## src/rtl/mac_writeback_unit.sv

```systemverilog
// Iterative shift-add multiply-accumulate feeding the register-file write port.
// Optional macro MAC_EARLY_EXIT_EN: leave MUL once the remaining multiplier bits are zero.
//
// state | meaning
// IDLE  | waiting for start; writeData holds last result
// MUL   | one shift-add iteration per cycle
// WB    | single-cycle register-file write of acc + product
module mac_writeback_unit #(
  parameter int ACC_REG = 17,
  parameter int CNT_W   = 5
) (
  input  logic        clock,
  input  logic        rst,
  input  logic        start,
  input  logic        clear,
  input  logic [31:0] op_a,
  input  logic [31:0] op_b,
  input  logic [31:0] acc_in,
  output logic        busy,
  output logic        done,
  output logic        RegWrite,
  output logic [4:0]  Write_Reg,
  output logic [31:0] writeData
);

  typedef enum logic [1:0] {IDLE, MUL, WB} state_t;

  state_t           state, state_nxt;
  // Only the low half of the product is ever written back, so the upper half is not kept.
  logic [31:0]      a_sh, b_sh, acc, prod, prod_nxt, wdata_q;
  logic [CNT_W-1:0] cnt;
  logic             mul_last;

  always_comb begin
    prod_nxt = b_sh[0] ? (prod + a_sh) : prod;
  end

  always_comb begin
    mul_last = (cnt == {CNT_W{1'b1}});
`ifdef MAC_EARLY_EXIT_EN
    if (b_sh[31:1] == 31'd0) mul_last = 1'b1;
`endif
  end

  always_comb begin
    state_nxt = state;
    case (state)
      IDLE:    if (start) state_nxt = MUL;
      MUL:     if (mul_last) state_nxt = WB;
      WB:      state_nxt = IDLE;
      default: state_nxt = IDLE;
    endcase
  end

  always_comb begin
    busy      = (state != IDLE);
    done      = (state == WB);
    RegWrite  = (state == WB);
    Write_Reg = (state == WB) ? 5'(ACC_REG) : 5'd0;
    writeData = wdata_q;
  end

  always_ff @(posedge clock) begin
    if (!rst) begin
      state   <= IDLE;
      a_sh    <= '0;
      b_sh    <= '0;
      acc     <= '0;
      prod    <= '0;
      cnt     <= '0;
      wdata_q <= '0;
    end else begin
      state <= state_nxt;
      case (state)
        IDLE: begin
          if (start) begin
            a_sh <= op_a;
            b_sh <= op_b;
            acc  <= clear ? 32'd0 : acc_in;
            prod <= '0;
            cnt  <= '0;
          end
        end
        MUL: begin
          prod <= prod_nxt;
          a_sh <= a_sh << 1;
          b_sh <= b_sh >> 1;
          cnt  <= cnt + 1'b1;
          // Result is registered on the way into WB so the outputs stay state-only.
          if (mul_last) wdata_q <= acc + prod_nxt;
        end
        default: ;
      endcase
    end
  end

endmodule

```

## config.mk

```make
export PLATFORM = asap7
export DESIGN_NAME = mac_writeback_unit
export DESIGN_NICKNAME = d
export VERILOG_FILES = /design/src/rtl/mac_writeback_unit.sv
export SDC_FILE = /design/constraint.sdc
export NUM_CORES = 1
export LEC_CHECK = 0
export BUFFER_PORTS_ARGS = -buffer_cell BUFx2_ASAP7_75t_R
export CORE_MARGIN = 2.5
export CORE_UTILIZATION = 40
export CORNER = WC
export DETAILED_ROUTE_END_ITERATION = 8
export GPL_TIMING_DRIVEN = 0
export PLACE_DENSITY = 0.69
export REMOVE_ABC_BUFFERS = 1
export SLEW_MARGIN = 10
export SYNTH_ARGS = -nofsm -noshare
export SYNTH_HDL_FRONTEND = slang
export SYNTH_SLANG_ARGS = --single-unit
```

## constraint.sdc

```tcl
# times in ps, capacitances in fF
create_clock -name clock -period 1800 [get_ports clock]
set_input_delay 180 -clock clock [delete_from_list [all_inputs] [get_ports clock]]
set_output_delay 180 -clock clock [all_outputs]
set_load 1 [all_outputs]
```

Word level (Yosys, flattened, before mapping):

Cells that the tools add are included.

* $add $sub $neg: 3
* eq/ne operators: 5
* multiplexer cells: 14
* reduce and logical (&&, ||, !) cells: 7

Operators by type and width (number)
* 32-bit one-hot mux with 2 select lines: 3
* 32-bit two-way mux: 5
* 32-bit adder: 2
* 5-bit two-way mux: 2
* 5-bit one-hot mux with 2 select lines: 1
* 2-bit AND reduction: 4
* 5-bit by 1-bit adder with 5-bit output (second input constant): 1
* 5-bit equality test (second input constant): 1
* 2-bit two-way mux: 2
* 2-bit != test (second input constant): 2
* 2-bit one-hot mux with 2 select lines: 1
* 2-bit nonzero test: 2
* 2-bit by 1-bit equality test with 1-bit output (second input constant): 1
* 2-bit equality test (second input constant): 1
* 2-bit zero test: 1

* register bits: 167
* output and inout port bits: 40
* word-level logic and storage cells: 36

Logic depth before layout (Yosys ltp):

Gate-level depths: netlist (run 1).

* depth after elaboration: 3
* depth in mapped cells: 20
* mapped depth without buffers: 16

Worst setup path after synthesis (run 1):

Ideal clock, no wire load.

* path kind: reg-to-reg
* from: register b_sh[0]
* to: register wdata_q[21] (netlist: writeData[21])
* arrival time: 942.7 ps
* required time: 1772.4 ps
* setup slack: 829.7 ps
* cell stages (with the launch flop): 20
* path buffers: 5
* period minus slack after synthesis: 970.3 ps
* path through: DFFHQNx1 -> BUFx2 -> BUFx2 -> BUFx2 -> BUFx2 -> NOR2x1 -> XNOR2x2 -> AND2x2 -> FAx1 -> INVx1 -> FAx1 -> MAJx2 -> OA221x2 -> OR4x1 -> AO31x2 -> OA211x2 -> OA211x2 -> XOR2x2 -> OA211x2 -> BUFx2

* cells in the longest elaborated chain, start to end: 2

RTL lines
* from (decl): RTL line 30 `logic [31:0] a_sh, b_sh, acc, prod, prod_nxt, wdata_q;`
* from (signal assigned): RTL line 78 `b_sh <= op_b;`
* from (signal assigned): RTL line 87 `b_sh <= b_sh >> 1;`
* 32-bit two-way mux: RTL line 35 `prod_nxt = b_sh[0] ? (prod + a_sh) : prod;`
* 32-bit adder: RTL line 90 `if (mul_last) wdata_q <= acc + prod_nxt;`
* to (signal assigned): RTL line 90
* to (decl): RTL line 30

No other way between the ends.
A chain may end at the register's enable or synchronous reset.

Worst setup path after layout (run 1):

* from: register prod[2]
* to: register wdata_q[30] (netlist: writeData[30])

* cells in the longest elaborated chain, start to end: 3

RTL lines
* from (decl): RTL line 30
* from (signal assigned): RTL line 85 `prod <= prod_nxt;`
* 32-bit adder: RTL line 35
* 32-bit two-way mux (*): RTL line 35
* 32-bit adder (*): RTL line 90

Every way passes the cells marked *; elsewhere a longest branch is shown, timed or not.

==> flow_metrics.py, run 1 <==
metrics = {
    "global_route": {
        "track_usage_pct": 7.574,
        "grt_max_degree": 58,
        "grt_pass1_wl_mm": 7.645,
        "overflow": 0,
        "first_global_vias": 14302,
    },
    "floorplan": {
        "fp.dieArea_sq_um": 790.5,
        "die_x_um": 28.12,
        "die_height_um": 28.12,
        "initial_utilization_pct": 40.87,
        "num_io_pins": 140,
        "rows": 84,
        "core_area_sq_um": 523.0,
    },
    "routing": {
        "via_per_inst": 8.278,
        "dr.pass1.iters": 4,
        "m3WireLength_mm": 2.410,
        "vias": 16018,
        "routed_wl_mm": 5.077,
        "ant_nets": 0,
        "first_iter_violations": 356,
        "wl_m2_mm": 1.973,
        "wl_per_cell_um": 2.624,
        "m4_length_um": 461,
        "drc": 0,
    },
    "sta": {
        "fin_setup_tns_ps": 0,
        "fmax_ghz": 0.9356,
        "finalCriticalPeriod_ps": 1069,
        "report.final.hold_viol_count": 0,
        "period_share_pct": 59.38,
        "worst_pin_slew_ps": 256.8,
        "finClkSkew_ps": 9.461,
        "slew_violations": 0,
        "rsz0062_at_grt": "no",
        "setup_viol": 0,
        "relSlewSlack_pct": 19.75,
    },
    "power": {
        "vdd_drop_max_uv": 657.5,
        "p_leak_nw": 2986,
        "power.density_nw_per_um2": 1197,
    },
    "worst_setup_path": {
        "slowest_delay_ps": 123,
        "r2r.worst_path.cells": 13,
        "start_kind": "flop",
        "crit_slowest_cell": "DFFHQNx1",
        "ff2ff_setup_slack_ps": 731,
        "crit_required_ps": 1909,
        "path_cells": "OA211x2, AOI211x1, AOI211x1, OA211x2, OR5x1, XNOR2x1, OR5x1, AO21x1, AO21x1, OA221x2, OA211x2, OA211x2, OR3x1",
        "cp_common_cell": "OA211x2",
        "timing.rr.end": "writeData[30]",
        "cp_top_family": "compound AO/OA/AOI/OAI gates",
        "crit_buf_inv": 0,
        "r2r-start": "prod[2]",
        "endpoint_kind": "flop",
        "critPathKind": "reg2reg",
        "crit_fanout": 9,
        "cp_data_arrival_time_ps": 1178,
    },
    "logic_synthesis": {
        "synth_seq_cells": 167,
        "ys.flop_type": "DFFHQNx1",
        "yosys.cell_types.count": 42,
        "synth_top_area_share_pct": 22.78,
        "yosysMostFrequentCell": "BUFx2",
        "asyncSetResetFlopFracSynth_pct": 0,
        "synth_top_area_cell": "DFFHQNx1",
        "syn_inst": 1812,
        "synth_commonest_cells": "BUFx2, DFFHQNx1, INVx1",
        "netlist_area_sq_um": 213.8,
        "avgSynthCellArea_sq_um": 0.1180,
        "yosysSeqAreaShare_pct": 22.78,
        "synth.area.top_cells": "DFFHQNx1, BUFx2, XNOR2x2",
        "ys_warn_count": 1,
    },
    "layout": {
        "instances_no_fill": 1935,
        "layout-drive-gt1-share_pct": 38.20,
        "area_growth_syn_to_layout_pct": 5.259,
        "fin_nets": 1857,
        "antenna_cells": 0,
    },
    "clocking": {
        "post-cts-setup-buffers": 0,
        "cts_num_sinks": 167,
        "cts-root-buf": "BUFx8",
        "clock_latency_ps": 120,
        "hold_buffers": 0,
        "cts_resized": 0,
        "path_clk_slew_ps": 21,
        "cts_tree": "done",
        "htree_levels": 4,
        "numCtsBuffers": 17,
        "cts_max_path_buffers": 2,
    },
    "placement": {
        "io_buffers": 136,
        "place.gp.congestion": 0.5666,
        "hpwlAfterDp_mm": 3.997,
        "dp.cells": 1901,
    },
    "min_path": {
        "min_to": "acc[29]",
        "hp-class": "in2reg",
        "hold_path_startpoint": "acc_in[29]",
        "hold_depth": 2,
    },
    "job": {
        "max-cap-violations": 0,
    },
    "run_status": {
        "status": "finished, final reports clean",
    },
}
-- per-layer routing --
metal  up-vias  global-route usage [%]  share of wire, %
M6           0                       0                 0
M1        6201                       -                 -
M2        8826                   16.69                39
M3         851                   14.88                47
M7           -                       0                 0
M5           4                   2.804               4.6
M4         136                   2.456               9.1
-- sequential cells by signal (all words and copies together) (netlist names) --
signal	cells
prod	32
state	2
cnt	5
b_sh	32
acc	32
a_sh	32
writeData	32
-- cell usage in the layout (no fill, tap or decap), types with 35 or more instances in the layout --
master,instances
AO21x1,120
OA211x2,95
OA21x2,56
OAI21x1,44
XNOR2x2,72
BUFx2,135
AND2x2,86
XOR2x2,35
DFFHQNx1,166
INVx1,141
AO32x1,70
OR2x2,58
NAND2x1,124
AND3x1,45
OR3x1,81
NOR2x1,86
-- worst max-delay path by stage --
| stage | cells after the start | startpoint | slack, ps | endpoint |
|---|---|---|---|---|
| finish | 13 | prod[2] | 731 | writeData[30] |
| global route | 13 | prod[2] | 700 | writeData[30] |
| CTS | 13 | prod[2] | 732 | writeData[30] |
| detailed placement | 13 | prod[2] | 740 | writeData[30] |
| global placement | 15 | b_sh[0] | 54 | writeData[25] |
| floorplan | 15 | b_sh[0] | 377 | writeData[25] |
-- worst reg2reg max path: stages (launching register included) --
cell and delay, ps:
DFFHQNx1 123, OA211x2 73, AOI211x1 95, AOI211x1 116, OA211x2 102, OR5x1 106
XNOR2x1 60, OR5x1 77, AO21x1 42, AO21x1 47, OA221x2 63, OA211x2 58
OA211x2 51, OR3x1 45
-- per-stage QoR --
step	cell area, sq um	hold slack (ps)	power, W	utilization (%)	worst slack, ps
after global placement	210.1	88.87	0.0001578	40.18	53.89
after CTS	224.7	83.00	0.0002703	42.97	732.0
after floorplan	195.3	86.59	0.0001464	-	376.7
after global routing	225.0	81.19	0.0002766	43.02	699.8
after detailed placement	216.5	90.03	0.0001604	41.39	740.2
final	225.0	89.75	0.0002693	43.02	731.2
-- final cells by class --
| class | instances | area, sq um |
|---|---|---|
| Sequential cell | 167 | 48.73 |
| Tie cell | 3 | 0.1312 |
| Inverter | 142 | 6.240 |
| Fill cell | 2531 | 298.0 |
| Clock buffer | 24 | 7.261 |
| Clock inverter | 8 | 1.021 |
| Multi-Input combinational cell | 1251 | 140.3 |
| Timing Repair Buffer | 172 | 16.43 |
| Tap cell | 168 | 4.899 |
-- power breakdown --
group          switching [W]  internal (W)  leakage [nW]   total, W
Clock              0.0000405     0.0000703           172   0.000111
Sequential        0.00000766     0.0000935           441   0.000102
Combinational      0.0000266     0.0000277          2370  0.0000567
-- cells by family after synthesis --
kind of cell / after synthesis / synth area share [%]
adders and majority gates: 31 / 2.005
buffers and inverters: 393 / 11.57
DFF: 167 / 22.78
xor gates and xnor gates: 110 / 8.274
and+or+nand+nor: 580 / 25.16
other: 1 / 0.02046
AOI/OAI and AO/OA: 530 / 30.19
Note: power is estimated with default switching activity, not from simulation.
==> inputs of run 2 (changes only) <==
ABC_AREA = 1   (was default)
PLACE_DENSITY = 0.71   (was 0.69)
clock period = 898 ps   (was 1800 ps; I/O delays follow)
==> run 2 against run 1 <==
  * Final cell count is 6.6% higher
  * Largest power group is now sequential cells
  * Critical path depth is 9 higher
  * Global-route usage is 0.23 points lower
  * Largest cell class unchanged
  * Wire length is 7.4% lower
==> flow_metrics.py, run 2 <==
metrics = {
    "sta": {
        "relSlewSlack_pct": 29.74,
        "period_share_pct": 96.62,
        "finalCriticalPeriod_ps": 867.7,
        "setup_viol": 0,
        "slew_violations": 0,
        "worst_pin_slew_ps": 224.8,
        "fmax_ghz": 1.153,
        "finClkSkew_ps": 11.50,
        "report.final.hold_viol_count": 0,
    },
    "global_route": {
        "track_usage_pct": 7.348,
        "overflow": 0,
        "grt_max_degree": 61,
        "grt_pass1_wl_mm": 7.231,
        "first_global_vias": 13818,
    },
    "logic_synthesis": {
        "synth.area.top_cells": "DFFHQNx1, NOR2x1, AOI21x1",
        "ys_warn_count": 1,
        "netlist_area_sq_um": 207.8,
        "synth_seq_cells": 167,
        "asyncSetResetFlopFracSynth_pct": 0,
        "yosys.cell_types.count": 38,
        "synth_commonest_cells": "INVx1, NOR2x1, BUFx2",
        "ys.flop_type": "DFFHQNx1",
        "syn_inst": 1873,
        "yosysSeqAreaShare_pct": 23.43,
        "synth_top_area_cell": "DFFHQNx1",
        "avgSynthCellArea_sq_um": 0.1110,
        "yosysMostFrequentCell": "INVx1",
        "synth_top_area_share_pct": 23.43,
    },
    "floorplan": {
        "die_x_um": 27.79,
        "fp.dieArea_sq_um": 772.5,
        "core_area_sq_um": 509.5,
        "num_io_pins": 140,
        "initial_utilization_pct": 40.79,
        "die_height_um": 27.79,
        "rows": 83,
    },
    "worst_setup_path": {
        "cp_top_family": "compound AO/OA/AOI/OAI gates",
        "slowest_delay_ps": 108,
        "critPathKind": "reg2reg",
        "crit_slowest_cell": "DFFHQNx2",
        "start_kind": "flop",
        "crit_fanout": 25,
        "crit_required_ps": 989,
        "cp_data_arrival_time_ps": 958,
        "endpoint_kind": "flop",
        "path_cells": "BUFx16f, BUFx12, INVx5, BUFx16f, AO21x1, OA21x2, AND2x2, FAx1, BUFx3, MAJx2, OAI21x1, NAND2x1, AOI21x1, AOI21x1, NOR2x1, NOR2x1, OAI21x1, NAND2x2, NAND2x2, AND2x2, OAI21x1, AOI21x1",
        "crit_buf_inv": 5,
    },
    "layout": {
        "fin_nets": 1986,
        "finish.utilization_pct": 43.75,
        "final_cell_mix": "INVx1, NOR2x1, NAND2x1, DFFHQNx1, BUFx2",
        "instances_no_fill": 2062,
        "layout-drive-gt1-share_pct": 26.37,
        "layout_commonest_cell": "INVx1",
        "fin_area_sq_um": 222.9,
        "area_growth_syn_to_layout_pct": 7.254,
        "antenna_cells": 0,
    },
    "placement": {
        "io_buffers": 136,
        "dp.cells": 2015,
        "dpl-instance-area_sq_um": 214.3,
        "place.gp.congestion": 0.5630,
        "hpwlAfterDp_mm": 3.866,
    },
    "routing": {
        "first_iter_violations": 316,
        "ant_nets": 0,
        "wl_per_cell_um": 2.281,
        "routed_wl_mm": 4.703,
        "drc": 0,
        "m4_length_um": 475,
        "wl_m2_mm": 1.838,
        "dr.pass1.iters": 4,
        "vias": 15058,
        "m3WireLength_mm": 2.214,
        "via_per_inst": 7.303,
    },
    "clocking": {
        "clock_latency_ps": 119,
        "path_clk_slew_ps": 21,
        "cts_tree": "done",
        "cts_num_sinks": 167,
        "numCtsBuffers": 17,
        "htree_levels": 4,
        "cts_max_path_buffers": 2,
        "cts-root-buf": "BUFx8",
    },
    "run_status": {
        "status": "finished, final reports clean",
    },
    "power": {
        "power.density_nw_per_um2": 2199,
        "vdd_drop_max_uv": 1137,
        "p_leak_nw": 2906,
    },
    "job": {
        "max-cap-violations": 0,
    },
    "min_path": {
        "hp-class": "in2reg",
    },
}
## run 2: cell count changes in the layout (fill, tap and decap cells not counted), moves of 55 or more
cell and delta:
AO21x1 -55, AOI21x1 +128, INVx1 +174, NOR2x1 +108, OA211x2 -69, OAI21x1 +82
OR2x2 -55, OR3x1 -80
## run 2: cell families after synthesis
| kind of cell | synth area share, % |
|---|---|
| AO/OA/AOI/OAI | 30.03 |
| XOR/XNOR | 6.784 |
| adder cells (fa/ha/maj) | 0.9892 |
| buffers and inverters | 13.69 |
| flip-flops | 23.43 |
| other | 0.02105 |
| AND/OR/NAND/NOR | 25.05 |
## run 2: what timing repair did
action                     CTS  global route
hold buffers                 2             0
setup endpoints to repair    6             6
gates resized for setup      0             3
cloned                       0             0
hold endpoints to repair     2             0
pin swaps                    1            11
setup buffers                2            11
## run 2: power by group
group	switching (W)	internal (W)	leakage, nW
logic	0.0000531	0.0000448	2320
registers	0.00000932	0.000186	440
clock network	0.0000793	0.000115	145
## run 2: area by class of cell
cell class	count	area (sq um)
Clock buffer	21	5.905
Clock inverter	11	1.487
Fill cell	2517	286.6
Inverter	326	14.51
Multi-Input combinational cell	1191	130.6
Sequential cell	167	48.76
Tap cell	166	4.841
Tie cell	3	0.1312
Timing Repair Buffer	177	16.64
## run 2: final timing paths
check | start | slack, ps | endpoint | depth (start not counted)
hold / removal | acc_in[30] | 11 | acc[30] | 2
hold reg to reg | writeData[2] | 78 | writeData[2] | 1
setup reg to reg | b_sh[0] | 30 | writeData[30] | 22
setup / recovery | b_sh[0] | 30 | writeData[30] | 22
## run 2: stage by stage
stage / hold slack [ps] / setup slack (ps) / setup TNS [ps] / power (W)
after floorplan: 75.63 / -381.8 / -13595 / 0.0002749
after global placement: 78.92 / -633.2 / -44182 / 0.0002948
after detailed placement: 79.07 / -22.26 / -37.22 / 0.0002995
after CTS: 3.116 / 0.05529 / 0 / 0.0004913
after global routing: 4.146 / -0.8942 / -0.8942 / 0.0005038
final: 11.48 / 30.35 / 0 / 0.0004902
## run 2: layer usage
| layer | track usage [%] | vias up | share of wire (%) |
|---|---|---|---|
| M7 | 0 | - | 0 |
| M6 | 0 | 0 | 0 |
| M5 | 2.192 | 0 | 3.7 |
| M4 | 2.720 | 112 | 10 |
| M3 | 14.31 | 685 | 47 |
| M2 | 16.54 | 8219 | 39 |
| M1 | - | 6042 | - |
==> inputs of run 3 (changes only) <==
PLACE_DENSITY = default   (was 0.71)
==> run 3 against run 2 <==
  * Worst hold slack got worse by 2.3 ps
  * Die area unchanged
  * Register-to-register slack improved by 12 ps
  * Sequential cell count unchanged
  * Via count down 1.7%
  * Combinational power is essentially flat
  * Sequential power hardly changed
  * Clock power about the same
  * Non-clock buffer count shrank 10
  * Clock skew is 1.3 ps lower
  * Final cell count fell by 0.48%
  * Critical path depth fell by 2
==> flow_metrics.py, run 3 (synthesis results as in run 2) <==
metrics = {
    "global_route": {
        "grt_max_degree": 63,
        "overflow": 0,
        "grt_pass1_wl_mm": 7.282,
        "first_global_vias": 13509,
        "track_usage_pct": 7.444,
    },
    "min_path": {
        "hp-class": "in2reg",
    },
    "routing": {
        "drc": 0,
        "wl_m2_mm": 1.975,
        "ant_nets": 0,
        "m3WireLength_mm": 2.176,
        "dr.pass1.iters": 4,
        "wl_per_cell_um": 2.315,
        "via_per_inst": 7.215,
        "m4_length_um": 464,
        "routed_wl_mm": 4.750,
        "vias": 14806,
        "first_iter_violations": 246,
    },
    "floorplan": {
        "initial_utilization_pct": 40.79,
        "die_height_um": 27.79,
        "core_area_sq_um": 509.5,
        "fp.dieArea_sq_um": 772.5,
        "num_io_pins": 140,
        "rows": 83,
        "die_x_um": 27.79,
    },
    "sta": {
        "finalCriticalPeriod_ps": 855.7,
        "relSlewSlack_pct": 27.89,
        "report.final.hold_viol_count": 0,
        "worst_pin_slew_ps": 230.8,
        "setup_viol": 0,
        "slew_violations": 0,
        "whs_ps": 9.227,
        "rsz0062_at_grt": "no",
        "fmax_ghz": 1.169,
        "finClkSkew_ps": 10.16,
        "period_share_pct": 95.29,
        "setup_slack_ps": 42.25,
    },
    "clocking": {
        "cts_tree": "done",
        "cts_max_path_buffers": 2,
        "clock_latency_ps": 119,
        "cts_resized": 0,
        "cts_num_sinks": 167,
        "path_clk_slew_ps": 23,
        "htree_levels": 4,
        "numCtsBuffers": 17,
        "cts-root-buf": "BUFx8",
    },
    "layout": {
        "area_growth_syn_to_layout_pct": 7.002,
        "antenna_cells": 0,
        "finish.utilization_pct": 43.65,
        "final_cell_mix": "INVx1, NOR2x1, NAND2x1, DFFHQNx1, AOI21x1",
        "layout_commonest_cell": "INVx1",
        "layout-drive-gt1-share_pct": 25.98,
        "fin_nets": 1976,
    },
    "placement": {
        "place.gp.congestion": 0.5417,
        "io_buffers": 136,
        "dp_slack_ps": 12.51,
        "hpwlAfterDp_mm": 3.913,
    },
    "worst_setup_path": {
        "crit_buf_inv": 3,
        "cp_common_cell": "OAI21x1",
        "cp_data_arrival_time_ps": 948,
        "endpoint_kind": "flop",
        "crit_required_ps": 991,
        "crit_slowest_cell": "DFFHQNx2",
        "critPathKind": "reg2reg",
        "path_cells": "BUFx12, INVx4, AO21x1, OA21x2, AND2x2, FAx1, INVx1, FAx1, NOR2x1, OAI21x1, OAI21x1, NAND2x1, OAI21x1, AOI21x1, OAI21x1, NAND2x1, NOR2x1, NOR2x1, AOI21x1, AOI21x1",
        "start_kind": "flop",
        "cp_top_family": "compound AO/OA/AOI/OAI gates",
        "crit_fanout": 15,
        "slowest_delay_ps": 117,
    },
    "power": {
        "vdd_drop_max_uv": 1449,
        "p_leak_nw": 2892,
        "power.density_nw_per_um2": 2193,
    },
    "run_status": {
        "status": "finished, final reports clean",
    },
    "job": {
        "max-cap-violations": 0,
    },
}
## run 3: final cells by class
| cell class | count | area, sq um |
|---|---|---|
| Fill cell | 2653 | 287.1 |
| Tap cell | 166 | 4.841 |
| Clock inverter | 12 | 1.691 |
| Tie cell | 3 | 0.1312 |
| Sequential cell | 167 | 48.76 |
| Multi-Input combinational cell | 1191 | 130.6 |
| Inverter | 326 | 14.49 |
| Clock buffer | 20 | 5.832 |
| Timing Repair Buffer | 167 | 15.99 |
## run 3: through the flow
stage,instance area (sq um),std cells,setup TNS [ps],total power [W]
floorplan,193.8,1687,-13595,0.0002749
global placement,208.5,1989,-47553,0.0002959
detailed placement,214.6,2017,0,0.0003002
CTS,222.2,2050,0,0.0004909
global route,222.4,2052,0,0.0005030
finish,222.4,2052,0,0.0004878
## run 3: final timing paths
path / startpoint / to / slack, ps / cells past startpoint
worst max-delay path: b_sh[0] / writeData[31] / 42 / 20
worst min-delay path: acc_in[30] / acc[30] / 9 / 2
worst max register to register: b_sh[0] / writeData[31] / 42 / 20
worst min register to register: writeData[2] / writeData[2] / 80 / 1
## run 3: worst register-to-register path, stage by stage, from the launching register on
cell and delay [ps]:
DFFHQNx2 117, BUFx12 64, INVx4 45, AO21x1 46, OA21x2 31, AND2x2 35
FAx1 42, INVx1 32, FAx1 54, NOR2x1 37, OAI21x1 32, OAI21x1 23
NAND2x1 33, OAI21x1 33, AOI21x1 45, OAI21x1 41, NAND2x1 33, NOR2x1 30
NOR2x1 23, AOI21x1 17, AOI21x1 19
## run 3: power breakdown
| part | internal, W | switching [W] |
|---|---|---|
| Combinational | 0.0000443 | 0.0000528 |
| Sequential | 0.000186 | 0.00000950 |
| Clock | 0.000114 | 0.0000786 |
| Total | 0.000344 | 0.000141 |
## run 3: per-layer routing
| layer | vias up | global-route usage [%] | part of all wire, % |
|---|---|---|---|
| M7 | - | 0 | 0 |
| M6 | 0 | 0 | 0 |
| M5 | 0 | 1.648 | 2.8 |
| M4 | 97 | 3.070 | 9.8 |
| M3 | 660 | 14.05 | 46 |
| M2 | 8028 | 17.50 | 42 |
| M1 | 6021 | - | - |
## run 3: what timing repair did
| action | CTS | global route |
|---|---|---|
| setup endpoints to repair | 0 | 6 |
| endpoints found under the hold margin | 1 | 1 |
| hold buffers | 1 | 1 |
| setup buffers | 0 | 1 |
